**src/rtl/char_seq_ctrl_if.sv**
```systemverilog
// Bundle between the character sequencer and its host: control inputs, the
// ROM read channel and the display-side outputs.
interface char_seq_ctrl_if;
    logic       start;
    logic       stop;
    logic       hold;
    logic       loop_en;
    logic [3:0] last_slot;

    // ROM channel: rd_req stays high until rd_ack is sampled high; rd_data is
    // captured on that ack cycle; an rd_ack seen while rd_req is low is ignored.
    logic       rd_req;
    logic [3:0] rd_addr;
    logic       rd_ack;
    logic [7:0] rd_data;

    logic [7:0] count;
    logic [3:0] slot;
    logic       bit_out;
    logic       bit_valid;
    logic       busy;
    logic       done;
    logic [1:0] dbg_state;

    modport master (
        output start, stop, hold, loop_en, last_slot, rd_ack, rd_data,
        input  rd_req, rd_addr, count, slot, bit_out, bit_valid, busy, done, dbg_state
    );

    modport slave (
        input  start, stop, hold, loop_en, last_slot, rd_ack, rd_data,
        output rd_req, rd_addr, count, slot, bit_out, bit_valid, busy, done, dbg_state
    );
endinterface

```
**src/rtl/char_seq_ctrl.sv**
```systemverilog
// Character sequencer: fetches one ROM byte per slot and shifts it out MSB-first,
// producing the bit-time count {0, slot, bit} for the display datapath.
module char_seq_ctrl #(
    parameter int TICK_DIV = 4
) (
    input  logic            sysclk,
    input  logic            rst_n,
    char_seq_ctrl_if.slave  bus
);
    localparam int              PW         = (TICK_DIV > 1) ? $clog2(TICK_DIV) : 1;
    localparam logic [PW-1:0]   PRESC_LAST = PW'(TICK_DIV - 1);

    localparam logic [1:0] S_IDLE  = 2'd0;
    localparam logic [1:0] S_FETCH = 2'd1;
    localparam logic [1:0] S_SHIFT = 2'd2;
    localparam logic [1:0] S_DONE  = 2'd3;

    logic [1:0]    r_state;
    logic [3:0]    r_slot;
    logic [2:0]    r_bit;
    logic [7:0]    r_shreg;
    logic [PW-1:0] r_presc;
    logic [3:0]    r_last;
    logic          r_rd_req;
    logic          r_bit_valid;
    logic          r_busy;
    logic          r_done;

    logic          w_tick;

    assign w_tick = (r_presc == PRESC_LAST);

    always_ff @(posedge sysclk or negedge rst_n) begin
        if (!rst_n) begin
            r_state     <= S_IDLE;
            r_slot      <= 4'd0;
            r_bit       <= 3'd0;
            r_shreg     <= 8'd0;
            r_presc     <= '0;
            r_last      <= 4'd0;
            r_rd_req    <= 1'b0;
            r_bit_valid <= 1'b0;
            r_busy      <= 1'b0;
            r_done      <= 1'b0;
        end else if (bus.stop) begin
            // Abort beats start, ack and terminal count; an acked byte is dropped.
            r_state     <= S_IDLE;
            r_slot      <= 4'd0;
            r_bit       <= 3'd0;
            r_shreg     <= 8'd0;
            r_presc     <= '0;
            r_rd_req    <= 1'b0;
            r_bit_valid <= 1'b0;
            r_busy      <= 1'b0;
            r_done      <= 1'b0;
        end else begin
            case (r_state)
                S_IDLE: begin
                    r_slot <= 4'd0;
                    r_bit  <= 3'd0;
                    if (bus.start) begin
                        r_last   <= bus.last_slot;
                        r_state  <= S_FETCH;
                        r_rd_req <= 1'b1;
                        r_busy   <= 1'b1;
                    end
                end

                S_FETCH: begin
                    if (bus.rd_ack) begin
                        r_shreg     <= bus.rd_data;
                        r_bit       <= 3'd0;
                        r_presc     <= '0;
                        r_rd_req    <= 1'b0;
                        r_bit_valid <= 1'b1;
                        r_state     <= S_SHIFT;
                    end
                end

                S_SHIFT: begin
                    if (!bus.hold) begin
                        if (!w_tick) begin
                            r_presc <= r_presc + PW'(1);
                        end else begin
                            r_presc <= '0;
                            if (r_bit != 3'd7) begin
                                r_shreg <= {r_shreg[6:0], 1'b0};
                                r_bit   <= r_bit + 3'd1;
                            end else if (r_slot < r_last) begin
                                r_slot      <= r_slot + 4'd1;
                                r_bit       <= 3'd0;
                                r_rd_req    <= 1'b1;
                                r_bit_valid <= 1'b0;
                                r_state     <= S_FETCH;
                            end else if (bus.loop_en) begin
                                r_slot      <= 4'd0;
                                r_bit       <= 3'd0;
                                r_rd_req    <= 1'b1;
                                r_bit_valid <= 1'b0;
                                r_state     <= S_FETCH;
                            end else begin
                                // Count stays at its final value through DONE.
                                r_bit_valid <= 1'b0;
                                r_busy      <= 1'b0;
                                r_done      <= 1'b1;
                                r_state     <= S_DONE;
                            end
                        end
                    end
                end

                S_DONE: begin
                    r_done  <= 1'b0;
                    r_slot  <= 4'd0;
                    r_bit   <= 3'd0;
                    r_shreg <= 8'd0;
                    r_state <= S_IDLE;
                end

                default: r_state <= S_IDLE;
            endcase
        end
    end

    assign bus.rd_req    = r_rd_req;
    assign bus.rd_addr   = r_slot;
    assign bus.count     = {1'b0, r_slot, r_bit};
    assign bus.slot      = r_slot;
    assign bus.bit_out   = r_shreg[7];
    assign bus.bit_valid = r_bit_valid;
    assign bus.busy      = r_busy;
    assign bus.done      = r_done;
    assign bus.dbg_state = r_state;
endmodule

```
**src/flat_wrapper.sv**
```systemverilog
// flat-port wrapper written by rule: the top's interface ports become plain ports
module char_seq_ctrl_flat 
#(
    parameter int TICK_DIV = 4
)
  (sysclk, rst_n, bus_start, bus_stop, bus_hold, bus_loop_en, bus_last_slot, bus_rd_ack, bus_rd_data, bus_rd_req, bus_rd_addr, bus_count, bus_slot, bus_bit_out, bus_bit_valid, bus_busy, bus_done, bus_dbg_state);
  char_seq_ctrl_if bus_i ();
  input  logic sysclk;
  input  logic rst_n;
  input wire logic [$bits(bus_i.start)-1:0] bus_start;
  input wire logic [$bits(bus_i.stop)-1:0] bus_stop;
  input wire logic [$bits(bus_i.hold)-1:0] bus_hold;
  input wire logic [$bits(bus_i.loop_en)-1:0] bus_loop_en;
  input wire logic [$bits(bus_i.last_slot)-1:0] bus_last_slot;
  input wire logic [$bits(bus_i.rd_ack)-1:0] bus_rd_ack;
  input wire logic [$bits(bus_i.rd_data)-1:0] bus_rd_data;
  output wire logic [$bits(bus_i.rd_req)-1:0] bus_rd_req;
  output wire logic [$bits(bus_i.rd_addr)-1:0] bus_rd_addr;
  output wire logic [$bits(bus_i.count)-1:0] bus_count;
  output wire logic [$bits(bus_i.slot)-1:0] bus_slot;
  output wire logic [$bits(bus_i.bit_out)-1:0] bus_bit_out;
  output wire logic [$bits(bus_i.bit_valid)-1:0] bus_bit_valid;
  output wire logic [$bits(bus_i.busy)-1:0] bus_busy;
  output wire logic [$bits(bus_i.done)-1:0] bus_done;
  output wire logic [$bits(bus_i.dbg_state)-1:0] bus_dbg_state;
  assign bus_i.start = bus_start;
  assign bus_i.stop = bus_stop;
  assign bus_i.hold = bus_hold;
  assign bus_i.loop_en = bus_loop_en;
  assign bus_i.last_slot = bus_last_slot;
  assign bus_i.rd_ack = bus_rd_ack;
  assign bus_i.rd_data = bus_rd_data;
  assign bus_rd_req = bus_i.rd_req;
  assign bus_rd_addr = bus_i.rd_addr;
  assign bus_count = bus_i.count;
  assign bus_slot = bus_i.slot;
  assign bus_bit_out = bus_i.bit_out;
  assign bus_bit_valid = bus_i.bit_valid;
  assign bus_busy = bus_i.busy;
  assign bus_done = bus_i.done;
  assign bus_dbg_state = bus_i.dbg_state;
  char_seq_ctrl #(.TICK_DIV(TICK_DIV)) u_core (.sysclk(sysclk), .rst_n(rst_n), .bus(bus_i));
endmodule
```
**config.mk**
```make
export PLATFORM = asap7
export DESIGN_NAME = char_seq_ctrl_flat
export DESIGN_NICKNAME = d
export VERILOG_FILES = /design/src/rtl/char_seq_ctrl_if.sv /design/src/rtl/char_seq_ctrl.sv /design/src/flat_wrapper.sv
export SDC_FILE = /design/constraint.sdc
export NUM_CORES = 1
export LEC_CHECK = 0
export ABC_AREA = 1
export BUFFER_PORTS_ARGS = -buffer_cell BUFx2_ASAP7_75t_R
export CORE_UTILIZATION = 37
export CORNER = BC
export CTS_CLUSTER_DIAMETER = 8
export CTS_CLUSTER_SIZE = 40
export DETAILED_ROUTE_END_ITERATION = 10
export SYNTH_ARGS = -nofsm -noshare
export SYNTH_HDL_FRONTEND = slang
export SYNTH_SLANG_ARGS = --single-unit
```
**constraint.sdc**
```tcl
# times in ps, capacitances in fF
create_clock -name sysclk -period 590 [get_ports sysclk]
set_input_delay 59 -clock sysclk [delete_from_list [all_inputs] [get_ports sysclk]]
set_output_delay 59 -clock sysclk [all_outputs]
set_load 2 [all_outputs]
```
==> metrics.txt, run 1 <==
M4 usage 0.0167; mapped cell area between 20 and 30 µm²; GR Util All Layers 0.0564; Crit Path Max Fanout 16; largest net degree at the start of global routing 28; global-route wire length before repair 890 µm; Post-Syn Area per Cell 0.127 µm²; Vias per Instance 5.76; Critical Path Source u_core.bus.dbg_state[0]; Final setup violation count 0; WP buf/inv 1; Max transition margin 0.713; RSZ-0062 raised after global routing no; synth warn 1; I/O pins 42; Slew Limit Fails 0; M3 GRT Util 0.110; Psw 146 µW; WP data arrival ~260 ps; Mapped Cells roughly 230; HPWL after detailed placement around 420 µm; measured slew at the worst slew-check pin 91.7 ps; pre-CTS setup slack between 300 and 400 ps; Post-CTS Setup Bufs 0; clock share of power 0.097; Distinct cells, synth 26; placeable core area roughly 76 µm²; Starting Density 0.382; First-pass DRT Iterations 3; maximum clock path buffer count 2; M2 track demand over resource 0.132; Max Fclk between 4 and 5 GHz; Switching Fraction 0.456; Resized Gates After CTS 0; CTS tree built; M2 WL 229 µm; Worst-Skew Late Latency about 38 ps; initial drt markers 13; register area share after synthesis 0.353; CP required slightly above 600 ps; Hold Buf Count CTS 0; antenna-violating nets left 0; combinational power share 0.535; delay-heaviest family, CP simple AND/OR/NAND/NOR gates; setup TNS 0 ps; Clock transition at path regs 35 ps; Clock Sinks 27; root buf cell BUFx2; die boundary width around 11 µm; die area between 100 and 150 µm²; Reg power frac 0.368; vias in the first global route about 2,000; final setup margin between 300 and 400 ps; Placed Cells approximately 340; routed len/inst approximately 1.5 µm; Cell Pwr Density ~9400 mW/mm²; ys flop type DFFASRHQNx1; M4 wire length roughly 34 µm; H-tree levels 1; WL M3 250 µm; fin crit share 0.397; Max Clock Skew ~3.1 ps; routability cong. between 0.5 and 0.6; row count 32; CP most frequent cell NOR2x2; GRT Max-Usage Layer M2; slowest stage delay, CP between 60 and 70 ps; final wirelength ~530 µm; share of cells above drive strength 1 0.277; Worst IR Drop VDD 0.00172 V; reg-to-reg startpoint u_core.bus.dbg_state[0]; Hold Slack 27.7 ps; non-filler cells, final about 350; Startpoint Class flip-flop; nets@finish roughly 300; xor and xnor area share after synthesis 0.0387; # diodes 0; vias between 1,500 and 2,000; run status finished, final reports clean; post-synthesis simple-gate area fraction 0.292; Max Cap Viol 0; Adder-Cell Fraction of Synth Area 0; Die Y between 10 and 15 µm; Int Pwr approximately 170 µW; Yosys reg bits 27; asr flop ratio synth 1.00; complex-gate fraction of the synthesized area 0.207; CP Cell Sequence INVx4 -> NOR2x2 -> NAND2x2 -> NOR2x2 -> NOR2x2 -> NAND2x2 -> NAND2x1 -> OA21x2; CTS buffer count 3; Leak 0.0168 µW; minimum period implied by the final worst setup slack about 230 ps; Fin. Hold Viols 0; Hold WC Path Type primary input to async pin; kind of end point of the critical path flip-flop; Fill cells 440; Worst Path Class, Setup flip-flop to flip-flop; slowest library cell on the worst path DFFASRHQNx1; total grt overflow 0; P&R area growth vs syn 16.6%; DRC viols 0; largest family of logic cells by synthesized area simple AND/OR/NAND/NOR gates; number of port buffers 40
## synth_stat cells (2+ instances only)
cell,count,area share
NOR2x2,4,0.020
AO21x1,9,0.027
BUFx6f,2,0.010
INVx1,31,0.047
NAND2x1,35,0.11
NOR2x1,25,0.075
XNOR2x2,2,0.011
DFFASRHQNx1,27,0.35
AO32x1,7,0.028
INVx3,2,0.0050
OAI21x1,21,0.084
INVx2,2,0.0040
AOI21x1,8,0.032
BUFx2,15,0.038
AND3x1,4,0.012
AND2x2,5,0.015
OA21x2,10,0.035
NAND2x2,2,0.010
NAND3x1,7,0.039
XOR2x2,5,0.028
## final timing paths
check	end	slack (ps)	depth (start not counted)
max	u_core.r_shreg[5]	356	8
min	u_core.r_shreg[3]	28	1
max reg2reg	u_core.r_shreg[5]	356	8
min reg2reg	u_core.bus.done	46	3
max in group asynchronous	u_core.r_last[1]	539	1
min in group sysclk	u_core.r_last[0]	29	2
## power by group through the flow
stage                     registers [µW]  clock network (µW)  logic (µW)
final                                117                31.1         171
after detailed placement             119                   0         172
after CTS                            118                31.1         172
after global placement               120                   0         170
after global routing                 120                33.3         180
after floorplan                      113                   0         158
## sequential cells by signal, summed over array words and instances, names as in the netlist
signal                flops
u_core.bus.bit_valid      1
u_core.r_shreg            8
u_core.bus.busy           1
u_core.bus.rd_addr        4
u_core.r_presc            2
u_core.r_bit              3
u_core.r_last             4
u_core.bus.done           1
u_core.bus.dbg_state      2
u_core.bus.rd_req         1
## layout make-up
cell class / instances / area [µm²] / share of cell area
repair buffers: 40 / 2.92 / 0.0861
inverters: 36 / 1.71 / 0.0504
multi-input cells: 147 / 15.6 / 0.461
tie cells: 28 / 1.22 / 0.0362
flip-flops and latches: 27 / 10.2 / 0.302
clock buffers: 4 / 0.292 / 0.00861
well taps: 64 / 1.87 / 0.0551
## stage by stage
| step | area [µm²] | utilization | power, µW |
|---|---|---|---|
| after floorplan | 30.2 | - | 271 |
| after global placement | 33.6 | 0.441 | 290 |
| after detailed placement | 33.6 | 0.441 | 291 |
| after CTS | 33.9 | 0.445 | 321 |
| after global routing | 33.9 | 0.445 | 333 |
| final | 33.9 | 0.445 | 319 |
## logic make-up after synthesis
group	Yosys count
and+or+nand+nor	85
AOI/OAI and AO/OA	55
buffers and inverters	53
DFF	27
xor gates and xnor gates	7
other	2
## layout by cell type (no fill, tap or decap)
cell         synthesis  layout
AO21x1               9       9
NOR2x1              25      25
NAND2x2              2       2
AND3x1               4       4
INVx1               31      31
AOI21x1              8       8
TIEHIx1              1      27
AO32x1               7       7
NOR3x1               1       1
INVx3                2       2
NAND3x1              7       7
BUFx2               15      44
OA21x2              10      10
AND3x4               1       1
INVx2                2       2
XOR2x2               5       5
OAI21x1             21      21
NAND2x1             35      35
OR3x1                1       1
NOR2x2               4       4
XNOR2x2              2       2
AND2x2               5       5
DFFASRHQNx1         27      27
TIELOx1              1       1
INVx4                1       1
## layer usage
layer / part of all wire / up-vias
M7: 0 / -
M6: 0 / 0
M5: 0.028 / 0
M4: 0.064 / 18
M3: 0.47 / 83
M2: 0.43 / 1099
M1: - / 792
Note: power is estimated with default switching activity, not from simulation.
==> run 2, diff against run 1 <==
==> constraint.sdc (replaced) <==
# times in ps, capacitances in fF
create_clock -name sysclk -period 240 [get_ports sysclk]
set_input_delay 24 -clock sysclk [delete_from_list [all_inputs] [get_ports sysclk]]
set_output_delay 24 -clock sysclk [all_outputs]
set_load 2 [all_outputs]
==> metrics.txt, run 2 (synthesis gave the netlist of run 1 again) <==
global-route wire length before repair 869 µm (was 890 µm); share of cells above drive strength 1 0.299 (was 0.277); Largest Register u_core.r_shreg (unchanged); Resized Gates After CTS 0 (unchanged); initial drt markers 16 (was 13); Post-CTS Setup Bufs 0 (unchanged); M2 WL 217 µm (was 229 µm); Clock transition at path regs 34 ps (was 35 ps); Worst Setup EP u_core.r_shreg[5] (unchanged); row count 32 (unchanged); number of port buffers 40 (unchanged); Worst Path Class, Setup flip-flop to flip-flop (unchanged); Max Fclk 4.57 GHz (was 4.27 GHz); kind of end point of the critical path flip-flop (unchanged); Die Y 10.9 µm (unchanged); DRC viols 0 (unchanged); combinational power share 0.550 (was 0.535); largest net degree at the start of global routing 28 (unchanged); Starting Density 0.382 (unchanged); reg2reg end u_core.r_shreg[5] (unchanged); Int Pwr 436 µW (was 174 µW); M4 wire length 45 µm (was 34 µm); Critical Path Source u_core.bus.dbg_state[0] (unchanged); First-pass DRT Iterations 2 (was 3); setup TNS 0 ps (unchanged); Hold WC Path Type primary input to async pin (unchanged); Slew Limit Fails 0 (unchanged); nets@finish 311 (was 302); design area 34.6 µm² (was 33.9 µm²); WP data arrival 245 ps (was 261 ps); Reg power frac 0.357 (was 0.368); max reg flops 8 (unchanged); I/O pins 42 (unchanged); Placed Area 33.9 µm² (was 33.6 µm²); CTS buffer count 3 (unchanged); routability cong. 0.526 (was 0.521); register-to-register setup slack 21 ps (was 356 ps); Cell Pwr Density 22,900 mW/mm² (was 9430 mW/mm²); Final setup violation count 0 (unchanged); run status finished, final reports clean (unchanged); CP required 266 ps (was 617 ps); vias in the first global route 1,877 (was 1,971); routed len/inst 1.49 µm (was 1.53 µm); HPWL after detailed placement 431 µm (was 422 µm); Worst IR Drop VDD 0.00441 V (was 0.00172 V); Switching Fraction 0.450 (was 0.456); Clock Sinks 27 (unchanged); P&R area growth vs syn 19.1% (was 16.6%); placeable core area 76.0 µm² (unchanged); WL M3 248 µm (was 250 µm); die boundary width 10.9 µm (unchanged); Worst Reg-to-Reg Cells 8 (unchanged); Leak 0.0173 µW (was 0.0168 µW); CTS tree built (unchanged); Fin. Hold Viols 0 (unchanged); total grt overflow 0 (unchanged); maximum clock path buffer count 2 (unchanged); Crit Path Max Fanout 16 (unchanged); H-tree levels 1 (unchanged); reg-to-reg startpoint u_core.bus.dbg_state[0] (unchanged); Max transition margin 0.716 (was 0.713); GR Util All Layers 0.0559 (was 0.0564); # diodes 0 (unchanged); most frequent cells in the layout BUFx2, NAND2x1, INVx1, DFFASRHQNx1, TIEHIx1 (unchanged); RSZ-0062 raised after global routing no (unchanged); root buf cell BUFx2 (unchanged); vias 2,017 (was 1,992); final wirelength 529 µm (was 530 µm); Vias per Instance 5.68 (was 5.76); clock share of power 0.093 (was 0.097); antenna-violating nets left 0 (unchanged); Startpoint Class flip-flop (unchanged); minimum period implied by the final worst setup slack 219 ps (was 234 ps); fin crit share 0.912 (was 0.397); die area 118 µm² (unchanged); Worst-Skew Late Latency 38 ps (about the same); Psw 357 µW (was 146 µW); Max Clock Skew 3.30 ps (was 3.08 ps); commonest non-fill, non-tap cell in the layout BUFx2 (unchanged); measured slew at the worst slew-check pin 91.0 ps (was 91.7 ps); Max Cap Viol 0 (unchanged)
run 2: worst min path at each step:
stage | cells after the start | from | end | slack (ps)
2_1_floorplan | 0 | rst_n | u_core.bus.bit_valid | 7
3_3_place_gp | 2 | bus_last_slot[1] | u_core.r_last[1] | 39
3_5_place_dp | 2 | bus_last_slot[1] | u_core.r_last[1] | 39
4_1_cts | 2 | rst_n | u_core.r_shreg[3] | 5
5_1_grt | 3 | bus_last_slot[3] | u_core.r_last[3] | 4
6_report | 2 | rst_n | u_core.r_shreg[3] | 4
run 2: metal layers:
metal | GRT usage | share of wire
M7 | 0 | 0
M6 | 0 | 0
M5 | 0.0188 | 0.034
M4 | 0.0201 | 0.085
M3 | 0.105 | 0.47
M2 | 0.130 | 0.41
run 2: power groups by stage:
| stage | Combinational (µW) | Sequential (µW) | Clock, µW |
|---|---|---|---|
| after floorplan | 389 | 277 | 0 |
| after global placement | 433 | 289 | 0 |
| after detailed placement | 436 | 289 | 0 |
| after CTS | 439 | 285 | 75.7 |
| after global routing | 459 | 289 | 80.2 |
| final | 436 | 284 | 73.6 |
run 2: layout make-up:
type / count / area [µm²]
sequential: 27 / 10.2
multi-input combinational: 147 / 15.6
inverter: 36 / 1.71
tie: 28 / 1.22
clock buffer: 4 / 0.292
fill: 447 / 41.5
tap: 64 / 1.87
timing repair buffer: 49 / 3.63
run 2: through the flow:
stage	hold WS (ps)	setup WS, ps	cells	power [µW]	util
after floorplan	7.10	34.0	255	666	-
after global placement	38.8	31.3	346	722	0.446
after global routing	4.38	10.6	355	827	0.455
after detailed placement	38.9	28.8	346	725	0.446
final	3.80	21.2	355	793	0.455
after CTS	5.09	22.9	355	800	0.455
run 2: repair_timing:
item / in CTS / in global routing
hold buffers: 5 / 0
hold endpoints to repair: 31 / 0
endpoints found under the setup margin: 0 / 0
run 2: worst max-delay path: stages, from the launching register on:
cell and delay (ps):
DFFASRHQNx1 63, INVx4 15, NOR2x2 11, NAND2x2 22, NOR2x2 16, NOR2x2 17, NAND2x2 24, NAND2x1 15
OA21x2 17
==> run 3, diff against run 2 <==
==> constraint.sdc (replaced) <==
# times in ps, capacitances in fF
create_clock -name sysclk -period 195 [get_ports sysclk]
set_input_delay 19.5 -clock sysclk [delete_from_list [all_inputs] [get_ports sysclk]]
set_output_delay 19.5 -clock sysclk [all_outputs]
set_load 2 [all_outputs]
==> metrics.txt, run 3 (synthesis gave the netlist of run 1 again) <==
run status finished, violations left (was finished, final reports clean); failing checks hold timing; Switching Fraction 0.439 (was 0.450); number of port buffers 40 (unchanged); max reg flops 8 (unchanged); root buf cell BUFx2 (unchanged); die boundary width 10.9 µm (unchanged); WP data arrival 213 ps (was 245 ps); total grt overflow 0 (unchanged); # diodes 0 (unchanged); Clock Sinks 27 (unchanged); Max transition margin 0.708 (was 0.716); Psw 457 µW (was 357 µW); most frequent cells in the layout BUFx2, NAND2x1, INVx1, DFFASRHQNx1, TIEHIx1 (unchanged); GR Util All Layers 0.0594 (was 0.0559); measured slew at the worst slew-check pin 93.3 ps (was 91.0 ps); share of cells above drive strength 1 0.355 (was 0.299); fin crit share 0.963 (was 0.912); placeable core area 76.0 µm² (unchanged); final setup margin 7.25 ps (was 21.2 ps); CTS buffer count 3 (unchanged); H-tree levels 1 (unchanged); Starting Density 0.382 (unchanged); I/O pins 42 (unchanged); Vias per Instance 5.73 (was 5.68); antenna-violating nets left 0 (unchanged); kind of end point of the critical path flip-flop (unchanged); Slew Limit Fails 0 (unchanged); Cell Pwr Density 28,400 mW/mm² (was 22,900 mW/mm²); P&R area growth vs syn 26.1% (was 19.1%); routability cong. 0.521 (was 0.526); Leak 0.0197 µW (was 0.0173 µW); CP Cell Sequence INVx1 -> NAND2x1 -> NOR2x1 -> AOI21x1 -> BUFx3 -> NOR2x1 -> OAI21x1 -> OAI21x1 -> NAND2x1 (was INVx4 -> NOR2x2 -> NAND2x2 -> NOR2x2 -> NOR2x2 -> NAND2x2 -> NAND2x1 -> OA21x2); CTS tree built (unchanged); commonest non-fill, non-tap cell in the layout BUFx2 (unchanged); vias 2,159 (was 2,017); nets@finish 333 (was 311); pre-CTS setup slack 5.78 ps (was 28.8 ps); slowest stage delay, CP 48 ps (was 63 ps); Max Cap Viol 0 (unchanged); Reg power frac 0.322 (was 0.357); Fill cells 417 (was 447); minimum period implied by the final worst setup slack 188 ps (was 219 ps); initial drt markers 34 (was 16); largest net degree at the start of global routing 28 (unchanged); Max Clock Skew 3.56 ps (was 3.30 ps); final wirelength 559 µm (was 529 µm); Crit Path Max Fanout 6 (was 16); Startpoint Class flip-flop (unchanged); Clock transition at path regs 34 ps (about the same); HPWL after detailed placement 446 µm (was 431 µm); Hold WC Path Type primary input to async pin (unchanged); delay-heaviest family, CP simple AND/OR/NAND/NOR gates (unchanged); CP required 220 ps (was 266 ps); Int Pwr 584 µW (was 436 µW); Largest Register u_core.r_shreg (unchanged); global-route wire length before repair 947 µm (was 869 µm); combinational power share 0.589 (was 0.550); row count 32 (unchanged); die area 118 µm² (unchanged); WP buf/inv 2 (was 1); Max Fclk 5.33 GHz (was 4.57 GHz); routed len/inst 1.48 µm (was 1.49 µm); slowest library cell on the worst path DFFASRHQNx1 (unchanged); Worst IR Drop VDD 0.00536 V (was 0.00441 V); total chip power 1040 µW (was 793 µW); maximum clock path buffer count 2 (unchanged); Worst Path Class, Setup flip-flop to flip-flop (unchanged); Final setup violation count 0 (unchanged); vias in the first global route 2,159 (was 1,877); Fin. Hold Viols 1 (was 0); First-pass DRT Iterations 3 (was 2); clock share of power 0.089 (was 0.093); Worst-Skew Late Latency 38 ps (about the same); Die Y 10.9 µm (unchanged); DRC viols 0 (unchanged); Hold Slack -0.251 ps (was 3.80 ps)
## run 3: cell types whose count changed in the layout (fill, tap and decap cells not counted)
cell	change
NOR2x2	+1
NOR2x1	-1
BUFx3	+20
AND2x2	-1
INVx1	-1
AND2x4	+1
INVx2	+1
BUFx2	+2
## run 3: final cells by class
class	instances	area, µm²	area share
Sequential cell	27	10.2	0.280
Clock buffer	4	0.292	0.00797
Tap cell	64	1.87	0.0510
Multi-Input combinational cell	147	15.7	0.430
Inverter	36	1.72	0.0470
Timing Repair Buffer	71	5.53	0.151
Tie cell	28	1.22	0.0335
## run 3: final timing paths
| path | start | end | slack [ps] | cells past startpoint |
|---|---|---|---|---|
| setup / recovery | u_core.r_presc[0] | u_core.bus.done | 7 | 9 |
| hold / removal | rst_n | u_core.r_shreg[2] | -0.3 | 2 |
| setup reg to reg | u_core.r_presc[0] | u_core.bus.done | 7 | 9 |
| hold reg to reg | u_core.bus.done | u_core.bus.done | 46 | 3 |
| max in group asynchronous | rst_n | u_core.r_last[2] | 172 | 2 |
| min in group sysclk | bus_last_slot[3] | u_core.r_last[3] | 2 | 3 |
## run 3: power by group through the flow
stage | Sequential (µW) | Clock [µW] | Combinational (µW)
2_1_floorplan | 341 | 0 | 481
4_1_cts | 336 | 94.7 | 608
6_report | 335 | 92.2 | 613
5_1_grt | 340 | 99.6 | 645
3_5_place_dp | 344 | 0 | 594
3_3_place_gp | 343 | 0 | 594
## run 3: timing repair
| action | 4_1_cts | 5_1_grt |
|---|---|---|
| gates resized for setup | 0 | 1 |
| setup buffers | 2 | 1 |
| hold buffers | 5 | 2 |
| hold endpoints to repair | 31 | 2 |
| endpoints found under the setup margin | 1 | 11 |
| gates cloned | 0 | 0 |
## run 3: stage by stage
step	util	area [µm²]	cells	hold slack, ps	setup TNS, ps
floorplan	-	30.3	255	2.60	-42.5
global placement	0.467	35.5	363	34.5	0
detailed placement	0.467	35.5	363	34.8	0
CTS	0.478	36.3	374	1.21	0
global route	0.481	36.6	377	0.262	-0.926
finish	0.481	36.6	377	-0.251	0
## run 3: metal layers
metal,wire [µm],GRT usage,share of wire
M2,207,0.127,0.37
M3,282,0.123,0.50
M4,45,0.0184,0.081
M5,24,0.0194,0.043
M6,0,0,0
M7,0,0,0
